`src/rtl/usb_pd_pkg.sv`:
```
// ---------------------------------------------------------------------------
// usb_pd_pkg
// Shared definitions for the USB-PD CC-line front end.
//   cc_sel_t            : which CC channel carries the BMC traffic
//   gap_timeout_cycles  : converts the core clock (kHz) into the maximum
//                         number of idle cycles allowed between two BMC
//                         edges (4 us worth of clocks)
// ---------------------------------------------------------------------------
package usb_pd_pkg;

    typedef enum logic {
        CC_SEL_CC1 = 1'b0,
        CC_SEL_CC2 = 1'b1
    } cc_sel_t;

    // 4 us expressed in core clock cycles: khz * 4e-3 ms = khz / 250.
    function automatic int gap_timeout_cycles(input int clk_khz);
        return clk_khz / 250;
    endfunction

endpackage

```
`src/rtl/usb_pd_cc_line_cc_chan_det.sv`:
```
// ---------------------------------------------------------------------------
// cc_chan_det
// One CC channel of the PD front end: comparator decode, two-flop
// synchronizer, optional glitch filter, edge detection and the BMC activity
// qualifier (gap counter + consecutive-edge counter).
//
// Optional build macro: CC_GLITCH_FILT_EN adds a 3-sample majority filter
// after the synchronizer (one extra cycle of latency, single-cycle pulses
// are rejected).
//
// Ports:
//   clock      in   core clock, rising edge
//   nrst       in   synchronous active-low reset
//   phy_p      in   comparator positive output
//   phy_n      in   comparator negative output
//   det_run    in   detector may count this cycle
//   det_clear  in   clear both counters (re-arm)
//   lvl        out  synchronized (optionally filtered) CC level
//   qualified  out  LOCK_EDGES consecutive in-time edges have been seen
// ---------------------------------------------------------------------------
module cc_chan_det
    import usb_pd_pkg::*;
#(
    parameter int GAP_TIMEOUT = 120,
    parameter int LOCK_EDGES  = 32
) (
    input  logic clock,
    input  logic nrst,
    input  logic phy_p,
    input  logic phy_n,
    input  logic det_run,
    input  logic det_clear,
    output logic lvl,
    output logic qualified
);

    localparam int GAP_W  = $clog2(GAP_TIMEOUT + 2);
    localparam int EDGE_W = $clog2(LOCK_EDGES + 1);

    localparam logic [GAP_W-1:0]  GAP_LIMIT = GAP_W'(GAP_TIMEOUT);
    localparam logic [GAP_W-1:0]  GAP_MAX   = GAP_W'(GAP_TIMEOUT + 1);
    localparam logic [EDGE_W-1:0] EDGE_MAX  = EDGE_W'(LOCK_EDGES);

    logic              raw_q;
    logic              raw_now;
    logic              sync1;
    logic              sync2;
    logic              lvl_prev;
    logic              edge_seen;
    logic [GAP_W-1:0]  gap_cnt;
    logic [EDGE_W-1:0] edge_cnt;

    // A comparator pair that agrees (p == n) is undecided, so the last
    // decided value is kept instead.
    assign raw_now = (phy_p != phy_n) ? phy_p : raw_q;

    // Decode holder plus the two-flop synchronizer chain.
    always_ff @(posedge clock) begin
        if (!nrst) begin
            raw_q <= 1'b0;
            sync1 <= 1'b0;
            sync2 <= 1'b0;
        end else begin
            raw_q <= raw_now;
            sync1 <= raw_now;
            sync2 <= sync1;
        end
    end

`ifdef CC_GLITCH_FILT_EN
    logic sync3;
    logic sync4;

    // Two more samples of the synchronized level feed a majority vote, so
    // a one-cycle spike never wins.
    always_ff @(posedge clock) begin
        if (!nrst) begin
            sync3 <= 1'b0;
            sync4 <= 1'b0;
        end else begin
            sync3 <= sync2;
            sync4 <= sync3;
        end
    end

    assign lvl = (sync2 & sync3) | (sync2 & sync4) | (sync3 & sync4);
`else
    assign lvl = sync2;
`endif

    // Previous level keeps running even while the counters are frozen, so
    // an edge during a freeze is never replayed once counting resumes.
    always_ff @(posedge clock) begin
        if (!nrst) begin
            lvl_prev <= 1'b0;
        end else begin
            lvl_prev <= lvl;
        end
    end

    assign edge_seen = lvl ^ lvl_prev;

    // Gap counter measures cycles since the last edge; edge counter counts
    // edges that arrived within the timeout. A gap that runs past the
    // timeout throws away the accumulated edge run.
    always_ff @(posedge clock) begin
        if (!nrst) begin
            gap_cnt  <= '0;
            edge_cnt <= '0;
        end else if (det_clear) begin
            gap_cnt  <= '0;
            edge_cnt <= '0;
        end else if (det_run) begin
            if (edge_seen) begin
                gap_cnt <= '0;
                if (gap_cnt <= GAP_LIMIT) begin
                    if (edge_cnt != EDGE_MAX) begin
                        edge_cnt <= edge_cnt + EDGE_W'(1);
                    end
                end else begin
                    edge_cnt <= '0;
                end
            end else begin
                if (gap_cnt != GAP_MAX) begin
                    gap_cnt <= gap_cnt + GAP_W'(1);
                end
                if (gap_cnt > GAP_LIMIT) begin
                    edge_cnt <= '0;
                end
            end
        end
    end

    assign qualified = (edge_cnt == EDGE_MAX);

endmodule

```
`src/rtl/usb_pd_cc_line.sv`:
```
// ---------------------------------------------------------------------------
// usb_pd_cc_line
// USB-PD CC-line physical front end. Watches both CC channels for BMC
// traffic, locks onto the active one (cable orientation), forwards its
// level to the BMC reader and steers the BMC writer onto that channel only.
//
// Optional build macro: CC_GLITCH_FILT_EN (majority filter in each channel
// detector, cc_din latency grows from 3 to 4 cycles).
//
// Ports:
//   clock            in   core clock, rising edge
//   nrst             in   synchronous active-low reset
//   cc_check         in   orientation detection request (level)
//   cc_io_ctrl       in   transmitter busy
//   cc_dout          in   BMC bit stream from the writer
//   cc_lock          out  orientation locked
//   cc_din           out  received level from the locked channel
//   phy_in_cc1_p/n   in   CC1 comparator pair
//   phy_in_cc2_p/n   in   CC2 comparator pair
//   phy_out_en       out  CC driver enable
//   phy_out_cc1/2    out  CC driver data
//   phy_debug_cc1/2  out  synchronized CC levels
// ---------------------------------------------------------------------------
module usb_pd_cc_line
    import usb_pd_pkg::*;
#(
    parameter int system_khz = 30000,
    parameter int LOCK_EDGES = 32
) (
    input  logic clock,
    input  logic nrst,
    input  logic cc_check,
    input  logic cc_io_ctrl,
    input  logic cc_dout,
    output logic cc_lock,
    output logic cc_din,
    input  logic phy_in_cc1_p,
    input  logic phy_in_cc1_n,
    input  logic phy_in_cc2_p,
    input  logic phy_in_cc2_n,
    output logic phy_out_en,
    output logic phy_out_cc1,
    output logic phy_out_cc2,
    output logic phy_debug_cc1,
    output logic phy_debug_cc2
);

    localparam int GAP_TIMEOUT = gap_timeout_cycles(system_khz);

    cc_sel_t sel;
    logic    check_d;
    logic    rearm;
    logic    det_run;
    logic    lvl1;
    logic    lvl2;
    logic    qual1;
    logic    qual2;

    // Detection only runs while asked for, not yet locked, and not while
    // our own transmitter is driving the line.
    assign rearm   = cc_check & ~check_d;
    assign det_run = cc_check & ~cc_lock & ~cc_io_ctrl;

    cc_chan_det #(
        .GAP_TIMEOUT (GAP_TIMEOUT),
        .LOCK_EDGES  (LOCK_EDGES)
    ) u_det_cc1 (
        .clock     (clock),
        .nrst      (nrst),
        .phy_p     (phy_in_cc1_p),
        .phy_n     (phy_in_cc1_n),
        .det_run   (det_run),
        .det_clear (rearm),
        .lvl       (lvl1),
        .qualified (qual1)
    );

    cc_chan_det #(
        .GAP_TIMEOUT (GAP_TIMEOUT),
        .LOCK_EDGES  (LOCK_EDGES)
    ) u_det_cc2 (
        .clock     (clock),
        .nrst      (nrst),
        .phy_p     (phy_in_cc2_p),
        .phy_n     (phy_in_cc2_n),
        .det_run   (det_run),
        .det_clear (rearm),
        .lvl       (lvl2),
        .qualified (qual2)
    );

    // Lock arbitration. A fresh cc_check request drops an old lock; once
    // locked the choice is sticky until the next request. CC1 wins a tie.
    always_ff @(posedge clock) begin
        if (!nrst) begin
            check_d <= 1'b0;
            cc_lock <= 1'b0;
            sel     <= CC_SEL_CC1;
        end else begin
            check_d <= cc_check;
            if (rearm) begin
                cc_lock <= 1'b0;
            end else if (!cc_lock && (qual1 || qual2)) begin
                cc_lock <= 1'b1;
                sel     <= qual1 ? CC_SEL_CC1 : CC_SEL_CC2;
            end
        end
    end

    // Registered receive and transmit steering. Nothing reaches the BMC
    // reader or the pins unless a channel is locked.
    always_ff @(posedge clock) begin
        if (!nrst) begin
            cc_din      <= 1'b0;
            phy_out_en  <= 1'b0;
            phy_out_cc1 <= 1'b0;
            phy_out_cc2 <= 1'b0;
        end else begin
            cc_din      <= cc_lock & ((sel == CC_SEL_CC2) ? lvl2 : lvl1);
            phy_out_en  <= cc_io_ctrl & cc_lock;
            phy_out_cc1 <= cc_dout & cc_lock & (sel == CC_SEL_CC1);
            phy_out_cc2 <= cc_dout & cc_lock & (sel == CC_SEL_CC2);
        end
    end

    assign phy_debug_cc1 = lvl1;
    assign phy_debug_cc2 = lvl2;

endmodule

```
`config.mk`:
```
export PLATFORM = ihp-sg13g2
export DESIGN_NAME = usb_pd_cc_line
export DESIGN_NICKNAME = d
export VERILOG_FILES = /design/src/rtl/usb_pd_pkg.sv /design/src/rtl/usb_pd_cc_line_cc_chan_det.sv /design/src/rtl/usb_pd_cc_line.sv
export SDC_FILE = /design/constraint.sdc
export NUM_CORES = 1
export LEC_CHECK = 0
export BUFFER_PORTS_ARGS = -buffer_cell sg13g2_buf_2
export CORE_UTILIZATION = 40
export CTS_BUF_LIST = sg13g2_buf_8
export DETAILED_ROUTE_END_ITERATION = 6
export MAX_ROUTING_LAYER = Metal4
export PLACE_DENSITY = 0.63
export SYNTH_ARGS = -nofsm -noshare
export SYNTH_HDL_FRONTEND = slang
export SYNTH_SLANG_ARGS = --single-unit
```
`constraint.sdc`:
```
create_clock -name clock -period 0.85 [get_ports clock]
set_input_delay 0.17 -clock clock [delete_from_list [all_inputs] [get_ports clock]]
set_output_delay 0.17 -clock clock [all_outputs]
set_load 0.01 [all_outputs]
```
==> Word level (Yosys, flattened, before mapping) <==
Index checks and enable logic that the tools add are counted.
{ "totals": {"register_bits": 39, "input_bits": 9, "wordCells": 78} }
{ "op_classes": {"n_addsub": 4, "n_lt_le_gt_ge": 4, "eq_ne": 10, "n_mux": 14, "bitwise": 16, "reduce_logical": 13} }
{ "ops": {"columns": ["operator", "n"], "rows": [
  ["$mux 6", 8],
  ["$mux 7", 4],
  ["$add 7x1->7 const B", 2],
  ["$gt 7x7->1 const B", 2],
  ["$le 7x7->1 const B", 2],
  ["$ne 7x7->1 const B", 2],
  ["$add 6x1->6 const B", 2],
  ["$eq 6x6->1 const B", 2],
  ["$ne 6x6->1 const B", 2],
  ["$and 1x1->1", 8],
  ["$reduce_bool 2->1", 4],
  ["$ne 3x3->1 const B", 2],
  ["$not 1->1", 6],
  ["$reduce_and 2->1", 3],
  ["$reduce_and 3->1", 2],
  ["$mux 1", 2],
  ["$ne 1x1->1", 2],
  ["$reduce_or 2->1", 1],
  ["$xor 1x1->1", 2],
  ["$logic_and 1x1->1", 1],
  ["$logic_not 1->1", 1],
  ["$logic_or 1x1->1", 1]
]} }

==> Depth between registers and ports, before layout <==
Gate-level depths: netlist of the first run.
{ "logic_depth": {"depth_word": 4, "depth_mapped": 6, "ltp_nobuf": 4} }

==> Hierarchy <==
A second synthesis of the first run with hierarchy kept.
{ "unflattened": {"cells_unflattened": 257, "area_unflattened_um2": 4067.7} }
{ "modules_own_cells": {"columns": ["module", "n_inst", "cells_each", "area_each_um2", "seq_area_each_um2"], "rows": [
  ["cc_chan_det", 2, 115, 1770.8, 783.8],
  ["usb_pd_cc_line", 1, 27, 526.2, 342.9]
]} }

==> Least setup slack after synthesis of the first run <==
OpenSTA, ideal clock, no wires.
{ "synth_path": {"path_type": "reg2reg", "startpoint": "register u_det_cc2.sync2, in the netlist u_det_cc2.lvl", "endpoint": "register u_det_cc2.edge_cnt[3]", "arrival_ns": 0.864, "required_ns": 0.723, "path_slack_ns": -0.141, "path_stages_with_launch": 5, "n_path_buf": 0, "cell_sequence": "dfrbpq_1 -> xor2_1 -> nand3_1 -> or4_1 -> o21ai_1"} }
{ "synth_between": {"elab_chain_cells": 3, "elab_cells_between_ends": 5} }
{ "synth_rtl": {"columns": ["element", "line_no", "text"], "rows": [
  ["start: declaration", "usb_pd_cc_line_cc_chan_det.sv:47", "logic sync2;"],
  ["start signal: assignment", "usb_pd_cc_line_cc_chan_det.sv:66", "sync2 <= sync1;"],
  ["$xor 1x1->1 *", "usb_pd_cc_line_cc_chan_det.sv:101", "assign edge_seen = lvl ^ lvl_prev;"],
  ["$ne 3x3->1 (no source line) or $reduce_bool 2->1 (tied branches)", null, null],
  ["$reduce_and 3->1 (no source line)", null, null],
  ["end signal: assignment", "usb_pd_cc_line_cc_chan_det.sv:118", "edge_cnt <= edge_cnt + EDGE_W'(1);"],
  ["end: declaration", "usb_pd_cc_line_cc_chan_det.sv:51", "logic [EDGE_W-1:0] edge_cnt;"]
]} }
Mark *: on every way between the ends. The rest lies on a longest branch, timed or not.
A chain may end at the register's enable or synchronous reset.

==> Worst setup path after layout of the first run <==
{ "layout_path": {"startpoint": "register u_det_cc2.edge_cnt[2]", "endpoint": "register u_det_cc2.edge_cnt[0]"} }
{ "layout_between": {"elab_chain_cells": 3} }
{ "layout_rtl": {"columns": ["element", "line_no", "text"], "rows": [
  ["$ne 6x6->1", "usb_pd_cc_line_cc_chan_det.sv:117", "if (edge_cnt != EDGE_MAX) begin"],
  ["$ne 3x3->1 (no source line)", null, null],
  ["$reduce_and 3->1 (no source line)", null, null]
]} }
No other way between the ends.

==> report_table.html, run 1 <==
<table>
<tr><th>Metric</th><th>Value</th></tr>
<tr><th colspan="2">Yosys</th></tr>
<tr><td>Largest family of logic cells by synthesized area</td><td>simple AND/OR/NAND/NOR gates</td></tr>
<tr><td>Avg Inst Size Synth</td><td>~16 um^2</td></tr>
<tr><td>Area fraction in and, or, nand and nor cells after synthesis</td><td>0.268</td></tr>
<tr><td>Area of the mapped netlist</td><td>0.00396 mm^2</td></tr>
<tr><td>Sequential cell area fraction in the yosys report</td><td>0.483</td></tr>
<tr><td>Fraction of synthesized cell area in xor and xnor cells</td><td>0.0110</td></tr>
<tr><td>#FFs+latches synth</td><td>39</td></tr>
<tr><td>Total of warnings raised by yosys</td><td>1</td></tr>
<tr><td>Number of library cell types mapped by synthesis</td><td>34</td></tr>
<tr><td>Share of the synthesized area in compound gates (AO/OA/AOI/OAI)</td><td>0.170</td></tr>
<tr><td>Post-Syn Instances</td><td>251</td></tr>
<tr><td>Share of cell area taken by muxes after synthesis</td><td>0.00963</td></tr>
<tr><th colspan="2">Min path</th></tr>
<tr><td>Worst hold start</td><td>cc_dout</td></tr>
<tr><td>Endpoint with the worst hold slack</td><td>phy_out_cc1</td></tr>
<tr><td>Kind of path behind the tightest hold check</td><td>in -&gt; reg</td></tr>
<tr><td>Hold path cells</td><td>3</td></tr>
<tr><th colspan="2">Job</th></tr>
<tr><td>Number of max-cap violations</td><td>0</td></tr>
<tr><th colspan="2">Placement</th></tr>
<tr><td>Worst setup slack before clock tree synthesis</td><td>-0.189 ns</td></tr>
<tr><td>Weighted congestion at the end of routability-driven global placement</td><td>0.533</td></tr>
<tr><td>Placed wire-length estimate after detailed placement</td><td>between 5000 and 6000 um</td></tr>
<tr><td>Post-DP Area</td><td>around 0.005 mm^2</td></tr>
<tr><td>Total of buffers placed on input and output ports</td><td>15</td></tr>
<tr><th colspan="2">Global routing</th></tr>
<tr><td>Antenna violations before repair</td><td>0</td></tr>
<tr><td>Overflow after GRT</td><td>0</td></tr>
<tr><td>Wire length of the first global-routing pass</td><td>~12000 um</td></tr>
<tr><td>Largest net degree at the start of global routing</td><td>9</td></tr>
<tr><td>Number of global-route vias before repair</td><td>2177</td></tr>
<tr><td>Overall track demand over capacity in global routing</td><td>0.0816</td></tr>
<tr><th colspan="2">Setup path</th></tr>
<tr><td>CP Buf/Inv Count</td><td>1</td></tr>
<tr><td>Arr. time, crit path</td><td>slightly below 1 ns</td></tr>
<tr><td>Launching point of the worst reg2reg path</td><td>u_det_cc2.edge_cnt[2]</td></tr>
<tr><td>Required arrival time at the worst endpoint</td><td>a little under 0.9 ns</td></tr>
<tr><td>Cell type of the slowest stage on the worst timing path</td><td>sg13g2_or4_1</td></tr>
<tr><td>Crit path max fanout</td><td>2</td></tr>
<tr><td>Depth of the worst register-to-register path</td><td>5</td></tr>
<tr><td>Kind of cell adding the most delay to the critical path</td><td>compound AO/OA/AOI/OAI gates</td></tr>
<tr><td>Endpoint of the most critical register-to-register path</td><td>u_det_cc2.edge_cnt[0]</td></tr>
<tr><td>CP max stage delay</td><td>0.22 ns</td></tr>
<tr><td>Worst Path Class, Setup</td><td>reg -&gt; reg</td></tr>
<tr><td>Startpoint Class</td><td>flip-flop</td></tr>
<tr><td>R2R Setup Slk</td><td>-0.09 ns</td></tr>
<tr><td>Series of cell instances along the critical path</td><td>or4_1 -&gt; o21ai_1 -&gt; buf_1 -&gt; a22oi_1 -&gt; a21oi_1</td></tr>
<tr><td>Timing startpoint of the critical path</td><td>u_det_cc2.edge_cnt[2]</td></tr>
<tr><td>Nature of the critical path endpoint</td><td>flip-flop</td></tr>
<tr><th colspan="2">Floorplan</th></tr>
<tr><td>Inserted tap cell count</td><td>0</td></tr>
<tr><td>Placeable Area</td><td>approximately 0.0093 mm^2</td></tr>
<tr><td>FP Rows</td><td>25</td></tr>
<tr><td>DIE WIDTH</td><td>roughly 130 um</td></tr>
<tr><td>Ports placed on the boundary</td><td>16</td></tr>
<tr><td>Die Height</td><td>between 100 and 150 um</td></tr>
<tr><td>Total die area</td><td>0.0181 mm^2</td></tr>
<tr><td>Starting utilization of the core area</td><td>0.423</td></tr>
<tr><th colspan="2">Route</th></tr>
<tr><td>DRC violation count after routing</td><td>0</td></tr>
<tr><td>Average detailed-routed wire length per instance</td><td>18.2 um</td></tr>
<tr><td>Initial DRC count</td><td>~160</td></tr>
<tr><td>Mean number of vias per cell</td><td>between 5 and 6</td></tr>
<tr><td>Post-route ant nets</td><td>0</td></tr>
<tr><td>Total wirelength of the detailed-routed design</td><td>slightly above 7000 um</td></tr>
<tr><td>Total number of vias</td><td>approximately 2100</td></tr>
<tr><td>Total iterations of the first detailed-routing run</td><td>4</td></tr>
<tr><th colspan="2">Clock network</th></tr>
<tr><td>CTS tree</td><td>done</td></tr>
<tr><td>Clock Tree Buf Depth</td><td>2</td></tr>
<tr><td>Num CTS Buffers</td><td>9</td></tr>
<tr><td>Clock tree sinks</td><td>39</td></tr>
<tr><td>Root Buffer</td><td>sg13g2_buf_8</td></tr>
<tr><td>Clock insertion delay at the later pin of the skew report</td><td>about 0.17 ns</td></tr>
<tr><td>CTS H-tree depth</td><td>3</td></tr>
<tr><td>Number of buffers added to fix hold violations after cts</td><td>0</td></tr>
<tr><td>Clock transition at the registers of the reported paths</td><td>about 0.030 ns</td></tr>
<tr><th colspan="2">Run status</th></tr>
<tr><td>Violated checks</td><td>setup timing</td></tr>
<tr><td>Outcome</td><td>finished, violations left</td></tr>
<tr><th colspan="2">STA</th></tr>
<tr><td>Worst-margin pin slew</td><td>around 0.18 ns</td></tr>
<tr><td>Final worst-path setup slack</td><td>-0.0866 ns</td></tr>
<tr><td>Highest Clock Rate</td><td>around 1.1 GHz</td></tr>
<tr><td>Unrepaired setup endpoints after global routing</td><td>true</td></tr>
<tr><td>Final critical-path share of the clock period</td><td>1.10</td></tr>
<tr><td>Pins over their fanout limit</td><td>0</td></tr>
<tr><td>Final Hold Fails</td><td>0</td></tr>
<tr><td>Worst hold margin</td><td>approximately 0.18 ns</td></tr>
<tr><td>Max-Slew Margin vs Limit</td><td>0.930</td></tr>
<tr><td>Clock skew after layout</td><td>0.00170 ns</td></tr>
<tr><td>Min Clock Period, post-route</td><td>around 0.94 ns</td></tr>
<tr><td>Max Slew Vio Count</td><td>0</td></tr>
<tr><td>Final count of negative-setup-slack endpoints</td><td>26</td></tr>
<tr><th colspan="2">Layout</th></tr>
<tr><td>Post-layout util</td><td>0.572</td></tr>
<tr><td>P&amp;R area growth vs syn</td><td>35.1%</td></tr>
<tr><td>Final design area excluding fillers</td><td>0.00534 mm^2</td></tr>
<tr><td>Number of fill cells</td><td>around 560</td></tr>
<tr><td>Reg area</td><td>0.00193 mm^2</td></tr>
<tr><td>Antenna Cells</td><td>0</td></tr>
<tr><td>Area of the multi-input gates</td><td>~0.0019 mm^2</td></tr>
<tr><td>NumNets Final</td><td>399</td></tr>
<tr><td>Ratio of cells with drive above 1 in the final layout</td><td>0.205</td></tr>
<tr><th colspan="2">Power and ir drop</th></tr>
<tr><td>Pwr/cell area</td><td>~760 mW/mm^2</td></tr>
<tr><td>IR drop worst, VDD</td><td>between 9 and 10 mV</td></tr>
<tr><td>Standby leakage power</td><td>about 270 nW</td></tr>
</table>
-- placed cells by master (no fill, tap or decap), types with 14 or more instances in the layout --
master           instances
sg13g2_tiehi            39
sg13g2_nor2_1           14
sg13g2_buf_2            28
sg13g2_buf_8            15
sg13g2_buf_1            64
sg13g2_dfrbpq_1         27
sg13g2_o21ai_1          24
sg13g2_inv_1            20
sg13g2_a21oi_1          33
-- area by class of cell --
| cell class | instances | share of cell area |
|---|---|---|
| clock inverters | 2 | 0.00204 |
| repair buffers | 103 | 0.175 |
| tie cells | 39 | 0.0530 |
| clock buffers | 9 | 0.0397 |
| multi-input cells | 180 | 0.351 |
| flip-flops and latches | 39 | 0.362 |
| inverters | 18 | 0.0183 |
-- how the worst max path moves through the flow --
| stage | endpoint | slack (ns) | cells after the start |
|---|---|---|---|
| after detailed placement | u_det_cc2.edge_cnt[1] | -0.19 | 6 |
| after CTS | u_det_cc2.gap_cnt[1] | -0.09 | 6 |
| after global routing | u_det_cc2.edge_cnt[0] | -0.15 | 5 |
| after floorplan | u_det_cc2.edge_cnt[4] | -0.08 | 5 |
| after global placement | u_det_cc2.edge_cnt[1] | -0.18 | 6 |
| final | u_det_cc2.edge_cnt[0] | -0.09 | 5 |
-- cell families after synthesis --
kind of cell / after synthesis
AOI/OAI and AO/OA: 71
xor gates and xnor gates: 3
buffers and inverters: 31
DFF: 39
muxes: 2
other: 1
and+or+nand+nor: 104
-- metal layers --
layer,track usage,wire [um]
Metal2,0.149,4040
Metal3,0.0926,2950
Metal4,0,119
Metal5,-,0
-- metrics by stage --
step	power, W	setup TNS (ns)	cells
after global routing	0.00421	-2.62	390
after detailed placement	0.00278	-3.74	370
after CTS	0.00408	-1.25	388
after floorplan	0.00268	-0.741	289
after global placement	0.00277	-3.57	370
final	0.00404	-0.979	390
-- Yosys cell counts --
cell type	instances	area share
sg13g2_dfrbpq_1	39	0.48
sg13g2_a21oi_1	35	0.080
sg13g2_o21ai_1	24	0.055
sg13g2_inv_1	18	0.025
sg13g2_nor2_1	17	0.031
sg13g2_nand2_1	14	0.026
sg13g2_nand4_1	12	0.033
sg13g2_a22oi_1	9	0.025
sg13g2_and2_1	9	0.021
sg13g2_and4_1	8	0.029
sg13g2_and3_1	7	0.022
sg13g2_buf_1	7	0.013
sg13g2_nand3_1	6	0.014
sg13g2_or4_1	6	0.022
sg13g2_nand3b_1	5	0.016
sg13g2_nor3_1	5	0.011
sg13g2_buf_2	4	0.0092
sg13g2_nand2b_1	4	0.0092
sg13g2_or2_1	3	0.0069
sg13g2_a21o_1	2	0.0064
sg13g2_nor2b_1	2	0.0046
sg13g2_or3_1	2	0.0064
sg13g2_xor2_1	2	0.0073
sg13g2_a221oi_1	1	0.0037
sg13g2_buf_4	1	0.0037
sg13g2_buf_8	1	0.0060
sg13g2_mux2_1	1	0.0046
sg13g2_mux2_2	1	0.0050
sg13g2_nor2_2	1	0.0028
sg13g2_nor3_2	1	0.0041
sg13g2_nor4_1	1	0.0028
sg13g2_nor4_2	1	0.0055
sg13g2_tiehi	1	0.0018
sg13g2_xnor2_1	1	0.0037
-- power by group --
part | internal [W] | switching (W)
clock | 0.000783 | 0.000471
combinational | 0.000115 | 0.000147
sequential | 0.00252 | 0.00000708
-- repair_timing --
item | 4_1_cts | 5_1_grt
pin swaps | 43 | 30
hold endpoints to repair | 0 | 0
setup buffers | 7 | 3
resized for setup | 19 | 10
endpoints found under the setup margin | 27 | 28
-- worst reg2reg max path, stage by stage (launching register included) --
cell and delay (ns):
sg13g2_dfrbpq_1 0.17, sg13g2_or4_1 0.22, sg13g2_o21ai_1 0.17, sg13g2_buf_1 0.11
sg13g2_a22oi_1 0.05, sg13g2_a21oi_1 0.09
-- flip-flops by register name (all words and copies together) (netlist names), 6 cells and up --
register            count
u_det_cc2.gap_cnt       7
u_det_cc1.edge_cnt      6
u_det_cc1.gap_cnt       7
u_det_cc2.edge_cnt      6
No activity file was read; power rests on OpenSTA's default activity.
==> run 2: changes to the inputs <==
--- a/config.mk
+++ b/config.mk
@@ -5,7 +5,9 @@
 export SDC_FILE = /design/constraint.sdc
 export NUM_CORES = 1
 export LEC_CHECK = 0
+export ABC_AREA = 1
 export BUFFER_PORTS_ARGS = -buffer_cell sg13g2_buf_2
+export CORE_MARGIN = 24
 export CORE_UTILIZATION = 40
 export CTS_BUF_LIST = sg13g2_buf_8
 export DETAILED_ROUTE_END_ITERATION = 6
==> run 2 against run 1 <==
  * The flow still finishes with violations (setup timing)
  * Core utilization up 4.8 points
  * Global-route usage down 1.4 points
  * Final cell count up 18%
  * Non-clock buffer count up 28
  * Clock power up 4%
  * Highest routed layer unchanged
==> report_table.html, run 2 <==
<table>
<tr><th>Metric</th><th>Value</th></tr>
<tr><th colspan="2">STA</th></tr>
<tr><td>Final critical-path share of the clock period</td><td>1.18</td></tr>
<tr><td>Final Hold Fails</td><td>0</td></tr>
<tr><td>Final count of negative-setup-slack endpoints</td><td>26</td></tr>
<tr><td>Min Clock Period, post-route</td><td>around 1 ns</td></tr>
<tr><td>Max Slew Vio Count</td><td>0</td></tr>
<tr><td>Clock skew after layout</td><td>between 0.003 and 0.004 ns</td></tr>
<tr><td>Unrepaired setup endpoints after global routing</td><td>true</td></tr>
<tr><td>Pins over their fanout limit</td><td>0</td></tr>
<tr><td>Worst-margin pin slew</td><td>between 0.15 and 0.2 ns</td></tr>
<tr><td>Highest Clock Rate</td><td>approximately 1.0 GHz</td></tr>
<tr><td>Final worst-path setup slack</td><td>-0.153 ns</td></tr>
<tr><td>Max-Slew Margin vs Limit</td><td>0.929</td></tr>
<tr><th colspan="2">Layout</th></tr>
<tr><td>Reg area</td><td>around 0.0019 mm^2</td></tr>
<tr><td>Commonest non-fill, non-tap cells in the layout</td><td>97 x sg13g2_buf_1, 39 x sg13g2_tiehi, 36 x sg13g2_nand2_1</td></tr>
<tr><td>Most common cell after layout, fill and taps aside</td><td>sg13g2_buf_1</td></tr>
<tr><td>Number of fill cells</td><td>between 500 and 600</td></tr>
<tr><td>Ratio of cells with drive above 1 in the final layout</td><td>0.325</td></tr>
<tr><td>P&amp;R area growth vs syn</td><td>49.0%</td></tr>
<tr><td>Post-route non-filler standard cell count</td><td>between 400 and 500</td></tr>
<tr><td>NumNets Final</td><td>467</td></tr>
<tr><td>Antenna Cells</td><td>0</td></tr>
<tr><td>Area of the multi-input gates</td><td>about 0.0019 mm^2</td></tr>
<tr><td>Largest regs</td><td>u_det_cc1.gap_cnt (7), u_det_cc2.gap_cnt (7)</td></tr>
<tr><td>Post-layout util</td><td>0.620</td></tr>
<tr><td>Final design area excluding fillers</td><td>between 0.005 and 0.006 mm^2</td></tr>
<tr><th colspan="2">Power and ir drop</th></tr>
<tr><td>Clock Power Share</td><td>0.320</td></tr>
<tr><td>Sequential share of power</td><td>0.622</td></tr>
<tr><td>Pwr/cell area</td><td>708 mW/mm^2</td></tr>
<tr><td>IR drop worst, VDD</td><td>7.52 mV</td></tr>
<tr><td>Switching share of total power</td><td>0.160</td></tr>
<tr><td>Proportion of power drawn by combinational gates</td><td>0.059</td></tr>
<tr><td>Internal power consumption</td><td>0.00341 W</td></tr>
<tr><td>Net Sw Power</td><td>0.000650 W</td></tr>
<tr><td>Standby leakage power</td><td>about 240 nW</td></tr>
<tr><th colspan="2">Global routing</th></tr>
<tr><td>Wire length of the first global-routing pass</td><td>11900 um</td></tr>
<tr><td>Largest net degree at the start of global routing</td><td>9</td></tr>
<tr><td>Antenna violations before repair</td><td>0</td></tr>
<tr><td>Number of global-route vias before repair</td><td>2248</td></tr>
<tr><td>Overall track demand over capacity in global routing</td><td>0.0671</td></tr>
<tr><td>Overflow after GRT</td><td>0</td></tr>
<tr><th colspan="2">Placement</th></tr>
<tr><td>Weighted congestion at the end of routability-driven global placement</td><td>0.557</td></tr>
<tr><td>Worst setup slack before clock tree synthesis</td><td>-0.175 ns</td></tr>
<tr><td>Placed wire-length estimate after detailed placement</td><td>5300 um</td></tr>
<tr><td>Placed cell count</td><td>roughly 420</td></tr>
<tr><td>Total of buffers placed on input and output ports</td><td>15</td></tr>
<tr><td>Post-DP Area</td><td>around 0.005 mm^2</td></tr>
<tr><th colspan="2">Clock network</th></tr>
<tr><td>Clock insertion delay at the later pin of the skew report</td><td>between 0.15 and 0.2 ns</td></tr>
<tr><td>Clock tree sinks</td><td>39</td></tr>
<tr><td>Clock Tree Buf Depth</td><td>2</td></tr>
<tr><td>CTS tree</td><td>done</td></tr>
<tr><td>Num CTS Buffers</td><td>9</td></tr>
<tr><td>Root Buffer</td><td>sg13g2_buf_8</td></tr>
<tr><td>CTS H-tree depth</td><td>3</td></tr>
<tr><td>Clock transition at the registers of the reported paths</td><td>0.03 ns</td></tr>
<tr><th colspan="2">Job</th></tr>
<tr><td>Number of max-cap violations</td><td>0</td></tr>
<tr><th colspan="2">Yosys</th></tr>
<tr><td>Synth area leader</td><td>sg13g2_dfrbpq_1</td></tr>
<tr><td>Number of library cell types mapped by synthesis</td><td>23</td></tr>
<tr><td>Primary flip-flop cell chosen by synthesis mapping</td><td>sg13g2_dfrbpq_1</td></tr>
<tr><td>Total of warnings raised by yosys</td><td>1</td></tr>
<tr><td>#FFs+latches synth</td><td>39</td></tr>
<tr><td>Ranking of synthesized cells by area</td><td>sg13g2_dfrbpq_1 50%, sg13g2_nand2_1 10%, sg13g2_nor2_1 8.7%, sg13g2_inv_1 5.9%, sg13g2_a21oi_1 5.7%</td></tr>
<tr><td>Post-Syn Instances</td><td>between 200 and 300</td></tr>
<tr><td>Sequential cell area fraction in the yosys report</td><td>0.496</td></tr>
<tr><td>Synth top cells by count</td><td>53 x sg13g2_nand2_1, 46 x sg13g2_nor2_1, 42 x sg13g2_inv_1</td></tr>
<tr><td>Area of the mapped netlist</td><td>0.00385 mm^2</td></tr>
<tr><td>Dominant cell by count in the synthesized netlist</td><td>sg13g2_nand2_1</td></tr>
<tr><td>Area share of the leading cell type in the synthesized netlist</td><td>0.496</td></tr>
<tr><td>Avg Inst Size Synth</td><td>13.7 um^2</td></tr>
<tr><th colspan="2">Min path</th></tr>
<tr><td>Hold path cells</td><td>2</td></tr>
<tr><td>Endpoint with the worst hold slack</td><td>u_det_cc2.raw_q</td></tr>
<tr><td>Kind of path behind the tightest hold check</td><td>in -&gt; reg</td></tr>
<tr><td>Worst hold start</td><td>phy_in_cc2_n</td></tr>
<tr><th colspan="2">Run status</th></tr>
<tr><td>Outcome</td><td>finished, violations left</td></tr>
<tr><td>Violated checks</td><td>setup timing</td></tr>
<tr><th colspan="2">Floorplan</th></tr>
<tr><td>Total die area</td><td>0.0213 mm^2</td></tr>
<tr><td>DIE WIDTH</td><td>146 um</td></tr>
<tr><td>Inserted tap cell count</td><td>0</td></tr>
<tr><td>Die Height</td><td>about 150 um</td></tr>
<tr><td>Starting utilization of the core area</td><td>0.416</td></tr>
<tr><td>Placeable Area</td><td>~0.0093 mm^2</td></tr>
<tr><td>Ports placed on the boundary</td><td>16</td></tr>
<tr><td>FP Rows</td><td>25</td></tr>
<tr><th colspan="2">Route</th></tr>
<tr><td>Average detailed-routed wire length per instance</td><td>approximately 16 um</td></tr>
<tr><td>Routed wire length on Metal3</td><td>around 2700 um</td></tr>
<tr><td>Total number of vias</td><td>roughly 2100</td></tr>
<tr><td>Total iterations of the first detailed-routing run</td><td>4</td></tr>
<tr><td>Post-route ant nets</td><td>0</td></tr>
<tr><td>Metal4 Wirelength</td><td>between 200 and 300 um</td></tr>
<tr><td>Routed Metal2 length</td><td>about 4300 um</td></tr>
<tr><td>Initial DRC count</td><td>~120</td></tr>
<tr><td>Mean number of vias per cell</td><td>approximately 4.6</td></tr>
<tr><td>DRC violation count after routing</td><td>0</td></tr>
<tr><td>Total wirelength of the detailed-routed design</td><td>~7300 um</td></tr>
<tr><th colspan="2">Setup path</th></tr>
<tr><td>Depth of the worst register-to-register path</td><td>9</td></tr>
<tr><td>CP max stage delay</td><td>about 0.18 ns</td></tr>
<tr><td>R2R Setup Slk</td><td>-0.15 ns</td></tr>
<tr><td>Cell type of the slowest stage on the worst timing path</td><td>sg13g2_dfrbpq_2</td></tr>
<tr><td>Series of cell instances along the critical path</td><td>inv_2 -&gt; nand3_1 -&gt; inv_2 -&gt; buf_1 -&gt; nand2_2 -&gt; buf_8 -&gt; inv_4 -&gt; nand3_1 -&gt; a21oi_2</td></tr>
<tr><td>Required arrival time at the worst endpoint</td><td>about 0.90 ns</td></tr>
<tr><td>Kind of cell adding the most delay to the critical path</td><td>buffers and inverters</td></tr>
<tr><td>Arr. time, crit path</td><td>~1.1 ns</td></tr>
<tr><td>Startpoint Class</td><td>flip-flop</td></tr>
<tr><td>Crit path max fanout</td><td>8</td></tr>
<tr><td>Worst Path Class, Setup</td><td>reg -&gt; reg</td></tr>
<tr><td>Nature of the critical path endpoint</td><td>flip-flop</td></tr>
<tr><td>Endpoint of the most critical register-to-register path</td><td>u_det_cc2.gap_cnt[6]</td></tr>
<tr><td>Launching point of the worst reg2reg path</td><td>cc_lock</td></tr>
<tr><td>CP Buf/Inv Count</td><td>5</td></tr>
</table>
==> run 2: cell count changes in the layout (fill, tap and decap cells not counted), sizes merged, moves of 10 or more <==
cell   change
nand2     +46
nand4     -10
buf       +28
o21ai     -12
nor2      +29
inv       +30
==> run 2: layout make-up <==
class / instances / area share
clock inverters: 6 / 0.00569
flip-flops and latches: 39 / 0.338
tie cells: 39 / 0.0494
multi-input cells: 194 / 0.335
clock buffers: 9 / 0.0370
inverters: 44 / 0.0500
repair buffers: 131 / 0.185
==> run 2: layer usage <==
| metal | share of wire | GRT usage |
|---|---|---|
| Metal5 | 0 | - |
| Metal4 | 0.035 | 0.000639 |
| Metal3 | 0.38 | 0.0739 |
| Metal2 | 0.59 | 0.125 |
==> run 2: worst max path at each step <==
stage,from,end,slack (ns),cells after the start
3_5_place_dp,cc_io_ctrl,u_det_cc2.edge_cnt[2],-0.18,9
6_report,cc_lock,u_det_cc2.gap_cnt[6],-0.15,9
3_3_place_gp,cc_io_ctrl,u_det_cc2.edge_cnt[1],-0.14,9
2_1_floorplan,u_det_cc1.gap_cnt[3],u_det_cc1.edge_cnt[5],-0.05,8
4_1_cts,u_det_cc2.lvl,u_det_cc2.gap_cnt[4],-0.15,8
5_1_grt,cc_lock,u_det_cc2.gap_cnt[6],-0.24,9
==> run 2: what timing repair did <==
action | 4_1_cts | 5_1_grt
setup buffers | 19 | 13
resized for setup | 24 | 63
pin swaps | 22 | 41
gates cloned | 0 | 0
endpoints found under the setup margin | 26 | 28
hold buffers | 0 | 0
==> run 2: power by group through the flow <==
stage	Clock [W]	Combinational, W	Sequential [W]
floorplan	0	0.000112	0.00254
global placement	0	0.000201	0.00254
detailed placement	0	0.000204	0.00254
CTS	0.00134	0.000214	0.00252
global route	0.00143	0.000270	0.00252
finish	0.00130	0.000238	0.00252
==> run 2: metrics by stage <==
stage	setup TNS [ns]	power (W)	hold slack, ns
3_5_place_dp	-3.51	0.00275	0.273
6_report	-2.78	0.00406	0.133
2_1_floorplan	-0.323	0.00265	0.241
5_1_grt	-4.96	0.00422	0.126
4_1_cts	-2.81	0.00408	0.119
3_3_place_gp	-3.06	0.00274	0.268
==> run 2: cells by family after synthesis <==
logic type	synth area share
other	0.00189
AOI/OAI and AO/OA	0.101
and+or+nand+nor	0.311
xor gates and xnor gates	0.0189
DFF	0.496
buffers and inverters	0.0716
==> run 3: changes to the inputs <==
--- a/config.mk
+++ b/config.mk
@@ -8,11 +8,12 @@
 export ABC_AREA = 1
 export BUFFER_PORTS_ARGS = -buffer_cell sg13g2_buf_2
 export CORE_MARGIN = 24
-export CORE_UTILIZATION = 40
+export CORE_UTILIZATION = 50
 export CTS_BUF_LIST = sg13g2_buf_8
 export DETAILED_ROUTE_END_ITERATION = 6
 export MAX_ROUTING_LAYER = Metal4
-export PLACE_DENSITY = 0.63
+export PLACE_DENSITY = 0.75
 export SYNTH_ARGS = -nofsm -noshare
 export SYNTH_HDL_FRONTEND = slang
+export SYNTH_HIERARCHICAL = 1
 export SYNTH_SLANG_ARGS = --single-unit
==> run 3 against run 2 <==
  * The flow still finishes with violations (setup timing)
  * Routed wire length is 9.5% higher
  * Final cell count is 0.22% lower
  * Critical path depth decreased by 1
  * Flip-flop and latch count is the same
  * Core utilization up 13 points
  * Register-to-register slack is essentially flat
  * Synthesized cell count grew 6.4%
  * Sequential power about the same
  * Combinational power grew 2%
  * Die area fell by 11%
  * Area after synthesis is 4.5% higher
==> report_table.html, run 3 <==
<table>
<tr><th>Metric</th><th>Value</th></tr>
<tr><th colspan="2">Run status</th></tr>
<tr><td>Outcome</td><td>finished, violations left</td></tr>
<tr><td>Violated checks</td><td>setup timing</td></tr>
<tr><th colspan="2">Setup path</th></tr>
<tr><td>Arr. time, crit path</td><td>1.05 ns</td></tr>
<tr><td>Required arrival time at the worst endpoint</td><td>0.90 ns</td></tr>
<tr><td>R2R Setup Slk</td><td>-0.16 ns</td></tr>
<tr><td>Worst Path Class, Setup</td><td>reg -&gt; reg</td></tr>
<tr><td>Endpoint of the most critical register-to-register path</td><td>u_det_cc2/edge_cnt[2]</td></tr>
<tr><td>Nature of the critical path endpoint</td><td>flip-flop</td></tr>
<tr><td>Launching point of the worst reg2reg path</td><td>u_det_cc2/edge_cnt[0]</td></tr>
<tr><td>Crit path max fanout</td><td>6</td></tr>
<tr><td>Startpoint Class</td><td>flip-flop</td></tr>
<tr><td>Depth of the worst register-to-register path</td><td>8</td></tr>
<tr><th colspan="2">Yosys</th></tr>
<tr><td>Area share of the leading cell type in the synthesized netlist</td><td>0.475</td></tr>
<tr><td>Area of the mapped netlist</td><td>between 0.004 and 0.005 mm^2</td></tr>
<tr><td>Ranking of synthesized cells by area</td><td>sg13g2_dfrbpq_1 47%, sg13g2_nand2_1 12%, sg13g2_a21oi_1 8.3%, sg13g2_nor2_1 6.1%, sg13g2_inv_1 5.1%</td></tr>
<tr><td>Total of warnings raised by yosys</td><td>5</td></tr>
<tr><td>#FFs+latches synth</td><td>39</td></tr>
<tr><td>Avg Inst Size Synth</td><td>roughly 13 um^2</td></tr>
<tr><td>Synth area leader</td><td>sg13g2_dfrbpq_1</td></tr>
<tr><td>Sequential cell area fraction in the yosys report</td><td>0.475</td></tr>
<tr><td>Dominant cell by count in the synthesized netlist</td><td>sg13g2_nand2_1</td></tr>
<tr><td>Synth top cells by count</td><td>69 x sg13g2_nand2_1, 39 x sg13g2_dfrbpq_1, 38 x sg13g2_inv_1</td></tr>
<tr><td>Primary flip-flop cell chosen by synthesis mapping</td><td>sg13g2_dfrbpq_1</td></tr>
<tr><td>Number of library cell types mapped by synthesis</td><td>20</td></tr>
<tr><td>Post-Syn Instances</td><td>299</td></tr>
<tr><th colspan="2">Min path</th></tr>
<tr><td>Endpoint with the worst hold slack</td><td>u_det_cc2/sync1</td></tr>
<tr><td>Worst hold start</td><td>phy_in_cc2_n</td></tr>
<tr><td>Kind of path behind the tightest hold check</td><td>in -&gt; reg</td></tr>
<tr><td>Hold path cells</td><td>2</td></tr>
<tr><th colspan="2">Floorplan</th></tr>
<tr><td>Starting utilization of the core area</td><td>0.518</td></tr>
<tr><td>Inserted tap cell count</td><td>0</td></tr>
<tr><td>FP Rows</td><td>23</td></tr>
<tr><td>Die Height</td><td>138 um</td></tr>
<tr><td>DIE WIDTH</td><td>approximately 140 um</td></tr>
<tr><td>Ports placed on the boundary</td><td>16</td></tr>
<tr><td>Placeable Area</td><td>about 0.0078 mm^2</td></tr>
<tr><td>Total die area</td><td>0.0190 mm^2</td></tr>
<tr><th colspan="2">STA</th></tr>
<tr><td>Highest Clock Rate</td><td>0.993 GHz</td></tr>
<tr><td>Unrepaired setup endpoints after global routing</td><td>true</td></tr>
<tr><td>Clock skew after layout</td><td>~0.0038 ns</td></tr>
<tr><td>Final Hold Fails</td><td>0</td></tr>
<tr><td>Worst hold margin</td><td>between 0.1 and 0.15 ns</td></tr>
<tr><td>Pins over their fanout limit</td><td>0</td></tr>
<tr><td>Final critical-path share of the clock period</td><td>1.18</td></tr>
<tr><td>Max-Slew Margin vs Limit</td><td>0.914</td></tr>
<tr><td>Final count of negative-setup-slack endpoints</td><td>27</td></tr>
<tr><td>Min Clock Period, post-route</td><td>1.01 ns</td></tr>
<tr><td>Worst-margin pin slew</td><td>0.216 ns</td></tr>
<tr><td>Final worst-path setup slack</td><td>-0.157 ns</td></tr>
<tr><td>Max Slew Vio Count</td><td>0</td></tr>
<tr><th colspan="2">Layout</th></tr>
<tr><td>Largest regs</td><td>u_det_cc1/gap_cnt (7), u_det_cc2/gap_cnt (7)</td></tr>
<tr><td>Final design area excluding fillers</td><td>~0.0058 mm^2</td></tr>
<tr><td>P&amp;R area growth vs syn</td><td>44.0%</td></tr>
<tr><td>Ratio of cells with drive above 1 in the final layout</td><td>0.321</td></tr>
<tr><td>Most common cell after layout, fill and taps aside</td><td>sg13g2_buf_1</td></tr>
<tr><td>Antenna Cells</td><td>0</td></tr>
<tr><td>NumNets Final</td><td>approximately 470</td></tr>
<tr><td>Commonest non-fill, non-tap cells in the layout</td><td>84 x sg13g2_buf_1, 40 x sg13g2_nand2_2, 39 x sg13g2_inv_1, 39 x sg13g2_nand2_1, 39 x sg13g2_tiehi</td></tr>
<tr><th colspan="2">Job</th></tr>
<tr><td>Number of max-cap violations</td><td>0</td></tr>
<tr><th colspan="2">Clock network</th></tr>
<tr><td>Number of buffers added to fix hold violations after cts</td><td>0</td></tr>
<tr><td>CTS H-tree depth</td><td>3</td></tr>
<tr><td>Clock Tree Buf Depth</td><td>2</td></tr>
<tr><td>CTS tree</td><td>done</td></tr>
<tr><td>Num CTS Buffers</td><td>9</td></tr>
<tr><td>Clock tree sinks</td><td>39</td></tr>
<tr><td>Root Buffer</td><td>sg13g2_buf_8</td></tr>
<tr><td>Clock transition at the registers of the reported paths</td><td>approximately 0.03 ns</td></tr>
<tr><td>Clock insertion delay at the later pin of the skew report</td><td>~0.17 ns</td></tr>
<tr><th colspan="2">Power and ir drop</th></tr>
<tr><td>Pwr/cell area</td><td>between 700 and 800 mW/mm^2</td></tr>
<tr><td>IR drop worst, VDD</td><td>7.05 mV</td></tr>
<tr><td>Standby leakage power</td><td>about 160 nW</td></tr>
<tr><th colspan="2">Global routing</th></tr>
<tr><td>Largest net degree at the start of global routing</td><td>9</td></tr>
<tr><td>Number of global-route vias before repair</td><td>between 2000 and 2500</td></tr>
<tr><td>Overall track demand over capacity in global routing</td><td>0.0774</td></tr>
<tr><td>Wire length of the first global-routing pass</td><td>12400 um</td></tr>
<tr><td>Overflow after GRT</td><td>0</td></tr>
<tr><td>Antenna violations before repair</td><td>0</td></tr>
<tr><th colspan="2">Route</th></tr>
<tr><td>Routed Metal2 length</td><td>around 4900 um</td></tr>
<tr><td>Mean number of vias per cell</td><td>between 5 and 6</td></tr>
<tr><td>Metal4 Wirelength</td><td>257 um</td></tr>
<tr><td>Total wirelength of the detailed-routed design</td><td>7980 um</td></tr>
<tr><td>Average detailed-routed wire length per instance</td><td>approximately 17 um</td></tr>
<tr><td>Post-route ant nets</td><td>0</td></tr>
<tr><td>Total iterations of the first detailed-routing run</td><td>4</td></tr>
<tr><td>DRC violation count after routing</td><td>0</td></tr>
<tr><td>Initial DRC count</td><td>approximately 140</td></tr>
<tr><td>Routed wire length on Metal3</td><td>approximately 2800 um</td></tr>
<tr><td>Total number of vias</td><td>2308</td></tr>
<tr><th colspan="2">Placement</th></tr>
<tr><td>Worst setup slack before clock tree synthesis</td><td>-0.171 ns</td></tr>
<tr><td>Placed wire-length estimate after detailed placement</td><td>~5700 um</td></tr>
<tr><td>Total of buffers placed on input and output ports</td><td>15</td></tr>
<tr><td>Weighted congestion at the end of routability-driven global placement</td><td>roughly 0.57</td></tr>
<tr><td>Post-DP Area</td><td>0.00504 mm^2</td></tr>
</table>
==> run 3: final cells by class <==
cell class / instances / area [um^2]
clock buffers: 9 / 212
clock inverters: 6 / 32.7
flip-flops and latches: 39 / 1930
multi-input cells: 213 / 2140
fillers: 362 / 1970
tie cells: 39 / 283
repair buffers: 111 / 898
inverters: 44 / 292
==> run 3: kinds of logic (layout without fill, tap and decap cells) <==
kind of cell	Yosys count	in the layout	share of synthesized area
other	3	39	0.00541
XOR/XNOR	6	6	0.0216
AND/OR/NAND/NOR	155	155	0.313
AO/OA/AOI/OAI	52	52	0.120
flip-flops	39	39	0.475
buffers and inverters	44	170	0.0649
==> run 3: per-stage QoR <==
stage / utilization / TNS, ns / instances / total power, W
6_report: 0.747 / -2.49 / 461 / 0.00408
5_1_grt: 0.747 / -4.57 / 461 / 0.00419
4_1_cts: 0.713 / -2.11 / 454 / 0.00407
3_5_place_dp: 0.650 / -3.22 / 432 / 0.00274
3_3_place_gp: 0.650 / -2.48 / 432 / 0.00273
2_1_floorplan: - / -1.70 / 335 / 0.00265
==> run 3: how the worst max path moves through the flow <==
| stage | start | end | slack (ns) |
|---|---|---|---|
| finish | u_det_cc2/edge_cnt[0] | u_det_cc2/edge_cnt[2] | -0.16 |
| global route | u_det_cc2/lvl | u_det_cc2/gap_cnt[0] | -0.27 |
| CTS | u_det_cc1/lvl | u_det_cc1/gap_cnt[4] | -0.10 |
| detailed placement | u_det_cc1/gap_cnt[0] | u_det_cc1/edge_cnt[3] | -0.17 |
| global placement | u_det_cc1/gap_cnt[0] | u_det_cc1/edge_cnt[4] | -0.12 |
| floorplan | u_det_cc1/lvl | u_det_cc1/gap_cnt[6] | -0.08 |
==> run 3: worst max-delay path, stage by stage, from the launching register on <==
cell	delay [ns]
sg13g2_dfrbpq_1	0.18
sg13g2_nor2_1	0.10
sg13g2_nand3_1	0.18
sg13g2_nand2_2	0.09
sg13g2_nand2_2	0.05
sg13g2_nand2_2	0.06
sg13g2_buf_2	0.10
sg13g2_nand2_2	0.05
sg13g2_a21oi_2	0.06
==> run 3: power breakdown <==
| part | total (W) | internal [W] | switching (W) |
|---|---|---|---|
| combinational | 0.000242 | 0.0000858 | 0.000156 |
| sequential | 0.00252 | 0.00251 | 0.00000972 |
| clock | 0.00131 | 0.000798 | 0.000513 |
| total | 0.00408 | 0.00340 | 0.000678 |
==> run 3: metal layers <==
layer / up-vias / share of wire / GRT usage
Metal5: - / 0 / -
Metal4: 0 / 0.032 / 0
Metal3: 41 / 0.35 / 0.0744
Metal2: 1003 / 0.62 / 0.159
Metal1: 1264 / - / -
==> run 3: timing repair <==
item                       4_1_cts  5_1_grt
setup endpoints to repair       27       27
setup buffers                    9        9
resized for setup               42       52
pin swaps                       26       26
